`src/rtl/compressor_pwm_if.sv`:
```
// Bundle between the thermal PID loop and the compressor PWM driver.
// The master supplies demand and enable; the slave reports the drive state.
interface compressor_pwm_if;
    logic               enable;
    logic signed [15:0] pid_out;
    logic               pid_valid;
    logic               comp_on;
    logic [7:0]         duty;
    logic [1:0]         state;

    modport master (
        output enable, pid_out, pid_valid,
        input  comp_on, duty, state
    );

    modport slave (
        input  enable, pid_out, pid_valid,
        output comp_on, duty, state
    );
endinterface

```
`src/rtl/compressor_pwm_driver.sv`:
```
// Compressor PWM driver: converts cooling demand to a duty cycle and drives the
// compressor through a min-on / min-off protection state machine.
//
// state    | meaning
// ---------+----------------------------------------------------------
// IDLE_OFF | compressor off, waiting for a PWM request
// MIN_ON   | compressor on, min-on timer running, request ignored
// RUN_ON   | compressor on, follows the PWM request
// MIN_OFF  | compressor off, min-off timer running, request ignored
module compressor_pwm_driver #(
    parameter int unsigned PRESCALE    = 4,
    parameter int unsigned MIN_ON_CYC  = 16,
    parameter int unsigned MIN_OFF_CYC = 32
) (
    input logic             clk,
    input logic             rst,
    compressor_pwm_if.slave bus
);
    localparam int unsigned     PRE_W        = (PRESCALE > 1) ? $clog2(PRESCALE) : 1;
    localparam logic [PRE_W-1:0] PRE_LAST    = PRE_W'(PRESCALE - 1);
    localparam logic [15:0]     MIN_ON_LOAD  = 16'(MIN_ON_CYC - 1);
    localparam logic [15:0]     MIN_OFF_LOAD = 16'(MIN_OFF_CYC - 1);

    typedef enum logic [1:0] {
        IDLE_OFF = 2'd0,
        MIN_ON   = 2'd1,
        RUN_ON   = 2'd2,
        MIN_OFF  = 2'd3
    } state_t;

    logic [PRE_W-1:0] pre_cnt;
    logic [7:0]       tick_cnt;
    logic [7:0]       duty_pend;
    logic [7:0]       duty_active;
    logic [15:0]      timer;
    state_t           state_r;
    logic             comp_on_r;

    logic [16:0] pid_ext;
    logic [16:0] pid_mag;
    logic [16:0] mag_shr;
    logic [7:0]  duty_calc;
    logic        pre_wrap;
    logic        period_end;
    logic        pwm_req;
    logic        timer_tc;

    // 17-bit magnitude so that -32768 does not overflow before saturation.
    always_comb begin
        pid_ext   = {bus.pid_out[15], bus.pid_out};
        pid_mag   = -pid_ext;
        mag_shr   = pid_mag >> 3;
        duty_calc = 8'd0;
        if (bus.pid_out[15]) begin
            duty_calc = (mag_shr > 17'd255) ? 8'hFF : mag_shr[7:0];
        end
    end

    assign pre_wrap   = (pre_cnt == PRE_LAST);
    assign period_end = pre_wrap && (tick_cnt == 8'hFF);
    assign pwm_req    = bus.enable && (tick_cnt < duty_active);
    assign timer_tc   = (timer == 16'd0);

    always_ff @(posedge clk) begin
        if (rst) begin
            pre_cnt     <= '0;
            tick_cnt    <= 8'd0;
            duty_pend   <= 8'd0;
            duty_active <= 8'd0;
        end else begin
            if (pre_wrap) begin
                pre_cnt  <= '0;
                tick_cnt <= tick_cnt + 8'd1;
            end else begin
                pre_cnt <= pre_cnt + 1'b1;
            end
            // duty_active samples the old duty_pend, so a strobe in the
            // boundary cycle lands one period later.
            if (period_end) begin
                duty_active <= duty_pend;
            end
            if (bus.pid_valid) begin
                duty_pend <= duty_calc;
            end
        end
    end

    always_ff @(posedge clk) begin
        if (rst) begin
            state_r   <= IDLE_OFF;
            timer     <= 16'd0;
            comp_on_r <= 1'b0;
        end else begin
            case (state_r)
                IDLE_OFF: begin
                    if (pwm_req) begin
                        state_r   <= MIN_ON;
                        timer     <= MIN_ON_LOAD;
                        comp_on_r <= 1'b1;
                    end
                end
                MIN_ON: begin
                    if (timer_tc) begin
                        state_r <= RUN_ON;
                    end else begin
                        timer <= timer - 16'd1;
                    end
                end
                RUN_ON: begin
                    if (!pwm_req) begin
                        state_r   <= MIN_OFF;
                        timer     <= MIN_OFF_LOAD;
                        comp_on_r <= 1'b0;
                    end
                end
                MIN_OFF: begin
                    if (timer_tc) begin
                        state_r <= IDLE_OFF;
                    end else begin
                        timer <= timer - 16'd1;
                    end
                end
                default: begin
                    state_r   <= IDLE_OFF;
                    timer     <= 16'd0;
                    comp_on_r <= 1'b0;
                end
            endcase
        end
    end

    assign bus.comp_on = comp_on_r;
    assign bus.duty    = duty_active;
    assign bus.state   = state_r;
endmodule

```
`src/flat_wrapper.sv`:
```
// flat-port wrapper written by rule: the top's interface ports become plain ports
module compressor_pwm_driver_flat 
#(
    parameter int unsigned PRESCALE    = 4,
    parameter int unsigned MIN_ON_CYC  = 16,
    parameter int unsigned MIN_OFF_CYC = 32
)
  (clk, rst, bus_enable, bus_pid_out, bus_pid_valid, bus_comp_on, bus_duty, bus_state);
  compressor_pwm_if bus_i ();
  input logic clk;
  input logic rst;
  input wire logic [$bits(bus_i.enable)-1:0] bus_enable;
  input wire logic [$bits(bus_i.pid_out)-1:0] bus_pid_out;
  input wire logic [$bits(bus_i.pid_valid)-1:0] bus_pid_valid;
  output wire logic [$bits(bus_i.comp_on)-1:0] bus_comp_on;
  output wire logic [$bits(bus_i.duty)-1:0] bus_duty;
  output wire logic [$bits(bus_i.state)-1:0] bus_state;
  assign bus_i.enable = bus_enable;
  assign bus_i.pid_out = bus_pid_out;
  assign bus_i.pid_valid = bus_pid_valid;
  assign bus_comp_on = bus_i.comp_on;
  assign bus_duty = bus_i.duty;
  assign bus_state = bus_i.state;
  compressor_pwm_driver #(.PRESCALE(PRESCALE), .MIN_ON_CYC(MIN_ON_CYC), .MIN_OFF_CYC(MIN_OFF_CYC)) u_core (.clk(clk), .rst(rst), .bus(bus_i));
endmodule
```
`config.mk`:
```
export PLATFORM = ihp-sg13g2
export DESIGN_NAME = compressor_pwm_driver_flat
export DESIGN_NICKNAME = d
export VERILOG_FILES = /design/src/rtl/compressor_pwm_if.sv /design/src/rtl/compressor_pwm_driver.sv /design/src/flat_wrapper.sv
export SDC_FILE = /design/constraint.sdc
export NUM_CORES = 1
export LEC_CHECK = 0
export BUFFER_PORTS_ARGS = -buffer_cell sg13g2_buf_2
export CELL_PAD_IN_SITES_DETAIL_PLACEMENT = 1
export CELL_PAD_IN_SITES_GLOBAL_PLACEMENT = 1
export CORE_MARGIN = 30
export CORE_UTILIZATION = 42
export CTS_CLUSTER_SIZE = 8
export DETAILED_ROUTE_END_ITERATION = 6
export PLACE_DENSITY = 0.79
export SETUP_SLACK_MARGIN = 0.4
export SYNTH_ARGS = -nofsm -noshare
export SYNTH_HDL_FRONTEND = slang
export SYNTH_SLANG_ARGS = --single-unit
```
`constraint.sdc`:
```
create_clock -name clk -period 3.5 [get_ports clk]
set_input_delay 0.525 -clock clk [delete_from_list [all_inputs] [get_ports clk]]
set_output_delay 0.525 -clock clk [all_outputs]
set_load 0.02 [all_outputs]
```
==> metrics.cfg <==
[floorplanning]
coreArea_sq_mm=0.0112
chipWidth_microns=167
num_tap_cells=0
floorplan.initialDensity=0.425
num_io_pins=31
fp.dieH_microns=167
placement_rows=28
design.die.area_sq_mm=0.0278

[place]
dp_cells=389
port-buffer-count=30
gp_routability_congestion=0.511
dp_hpwl_microns=7370

[routing]
routed_via_density=5.80
route.detailed.drc=0
routed_wire_length_per_instance_microns=23.0
via_count=2326
metal3_wirelength_microns=4080
wirelength_metal2_microns=5050
wirelength_microns=9210
ant_nets=0
drt-pass1-iter-count=4
route.top_layer_used=Metal4
wl_metal4_microns=87
drtIter0Drc=91

[power]
power.ir.vdd_worst_mv=4.29
switchingPower_uw=482
pwr-share-clk=0.137
power.sequential.fraction=0.516
power_switching_share=0.312
power_report.internal_total_mw=1.06
comb_power_share=0.347
power_density_over_cell_area_mw_per_mm2=281
leak_pwr_nw=338

[worst_setup_path]
worst_r2r_endpoint=u_core.timer[8]$_SDFFE_PP0P_
critical_path.top_delay_family=simple AND/OR/NAND/NOR gates
path_common_cell=sg13g2_a221oi_1
cp_num_cells=7
timing.critical_path.fanout_max=8
start_kind=flip-flop
timing.critical_path.required_ps=3580
timing.reg2reg.worst_path_depth=7
reg2reg_from=u_core.tick_cnt[6]$_SDFFE_PP0P_
cp-end-kind=flip-flop
worst-path-buf-inv=1
classification_of_the_worst_setup_path=reg -> reg
r2r_slack_ps=1900
crit_path_top_delay_cell=sg13g2_dfrbpq_1
critical_path_arrival_ps=1680
slowest_delay_ps=230
startpoint=u_core.tick_cnt[6]$_SDFFE_PP0P_
crit_path_cell_trace=nor2b_1, or4_1, nor3_1, a221oi_1, nand4_1, buf_1, a221oi_1
setup.worst_path.end=u_core.timer[8]$_SDFFE_PP0P_

[flow_run]
drv.max_cap_violation_count=0

[logic_synthesis]
syn_warnings=1
synth.area.top_cells=sg13g2_dfrbpq_1 46%, sg13g2_a21oi_1 6.3%, sg13g2_nand2_1 5.2%
ys_ff_latch=45
synth-seq-area-share=0.462
netlist.area_leader.share=0.462
netlist_area_sq_mm=0.00477
synthesis.instances=313
yosys.cell_types.count=33
avgSynthCellArea_sq_um=15.2
post-synth-top-area-cell=sg13g2_dfrbpq_1

[clock_network]
cts.hold.buffers_added=0
h_tree_levels=3
cts_tree=built
cts.repair_timing.setup_buffer_count=0
worst_skew_pair.late_latency_ps=240
numCtsBuffers=9
clkSlewWorstSetupHoldPaths_ps=50
root_buffer=sg13g2_buf_4
post_cts_resize_count=0
cts.sink_count=45
clock_tree.buffer_depth=2

[sta]
fin_setup_tns_ps=0
drv_slew=0
timing.max_slew.rel_slack=0.871
max_slew.worst_pin.slew_ps=323
timing.clock.skew_ps=7.18
timing.fmax_mhz=625
final.min_clock_period_ps=1600
hold_violations=0
timing.final.setup_violations=0
pins_over_their_fanout_limit=0
timing.final.crit_share=0.457
grt_setup_unrepaired=false

[global_route]
largest_net_degree_at_the_start_of_global_routing=9
grt_pass1_wl_microns=14900
grt_antenna_before_repair=0
grt_remaining_overflow=0
grt_usage=0.0458
number_of_global_route_vias_before_repair=2465

[outcome]
result_of_the_run=finished clean

[finish]
post_route_cells_drive_above_1_share=0.110
finalCoreUtilization=0.489
layout-area-overhead-vs-synth_pct=15.1
num-fill-cells=814
final_cell_mix=45 x sg13g2_dfrbpq_1, 45 x sg13g2_tiehi, 34 x sg13g2_nand2_1
final-instance-count-excl-fill=401
antenna_cells=0
final_net_count=420

[hold_path]
hp-class=reg -> reg
beginning_of_the_worst_hold_path=u_core.duty_pend[4]$_SDFFE_PP0P_

-- power by group through the flow --
| stage | Sequential (mW) | Clock (mW) | Combinational [mW] |
|---|---|---|---|
| after floorplan | 0.803 | 0 | 0.405 |
| after global placement | 0.805 | 0 | 0.530 |
| after detailed placement | 0.807 | 0 | 0.535 |
| after CTS | 0.797 | 0.221 | 0.538 |
| after global routing | 0.800 | 0.241 | 0.608 |
| final | 0.797 | 0.211 | 0.536 |
-- registers in the layout (all words and copies together), names as in the netlist --
| name | cells |
|---|---|
| u_core.bus.comp_on | 1 |
| u_core.bus.duty | 8 |
| u_core.bus.state | 2 |
| u_core.duty_pend | 8 |
| u_core.pre_cnt | 2 |
| u_core.tick_cnt | 8 |
| u_core.timer | 16 |
-- worst min path at each step --
stage / slack (ps) / cells after the start / to
finish: 300 / 2 / u_core.bus.duty[4]$_SDFFE_PP0P_
global route: 310 / 2 / u_core.timer[15]$_SDFFE_PP0P_
CTS: 300 / 2 / u_core.bus.duty[0]$_SDFFE_PP0P_
detailed placement: 290 / 2 / u_core.bus.duty[0]$_SDFFE_PP0P_
global placement: 280 / 2 / u_core.timer[15]$_SDFFE_PP0P_
floorplan: 260 / 2 / u_core.timer[15]$_SDFFE_PP0P_
-- stage by stage --
| stage | cell area, sq um | setup slack [ps] | hold slack [ps] | power (mW) |
|---|---|---|---|---|
| floorplan | 5090 | 2040 | 263 | 1.21 |
| global placement | 5350 | 1840 | 279 | 1.34 |
| detailed placement | 5350 | 1790 | 286 | 1.34 |
| CTS | 5490 | 1890 | 300 | 1.56 |
| global route | 5490 | 1740 | 307 | 1.65 |
| finish | 5490 | 1900 | 298 | 1.54 |
-- worst min-delay path, stage by stage, from the launching register on --
cell and delay (ps):
sg13g2_dfrbpq_1 180, sg13g2_nand2_1 30, sg13g2_a21oi_1 50
-- synth_stat cells (all sizes together) --
library cell	number
nand3	6
nor2b	18
nand2b	17
a221oi	7
o21ai	24
nor3	17
buf	11
inv	7
dfrbpq	45
a21o	4
xnor2	11
nor4	6
nand4	3
nor2	32
or3	6
a22oi	4
and3	2
xor2	4
nand3b	1
mux2	1
or4	3
or2	3
nand2	34
a21oi	33
and2	9
tiehi	1
and4	4
-- routing by layer --
metal	global-route usage	up-vias
Metal5	0	-
Metal4	0	0
Metal3	0.0716	17
Metal2	0.117	1057
Metal1	-	1252
-- logic make-up after synthesis --
family / Yosys count / synth area share
AND/OR/NAND/NOR: 161 / 0.306
AO/OA/AOI/OAI: 72 / 0.149
flip-flops: 45 / 0.462
buffers and inverters: 18 / 0.0312
XOR/XNOR: 15 / 0.0456
multiplexers: 1 / 0.00380
other: 1 / 0.00152
-- final cells by class --
type                       count  area, sq um  area share
clock inverter                 3         16.3     0.00297
tie                           45          327      0.0594
timing repair buffer          43          367      0.0667
clock buffer                   9          131      0.0238
sequential                    45         2200       0.401
inverter                       7         38.1     0.00694
multi-input combinational    249         2410       0.439
Note: power is estimated with default switching activity, not from simulation.
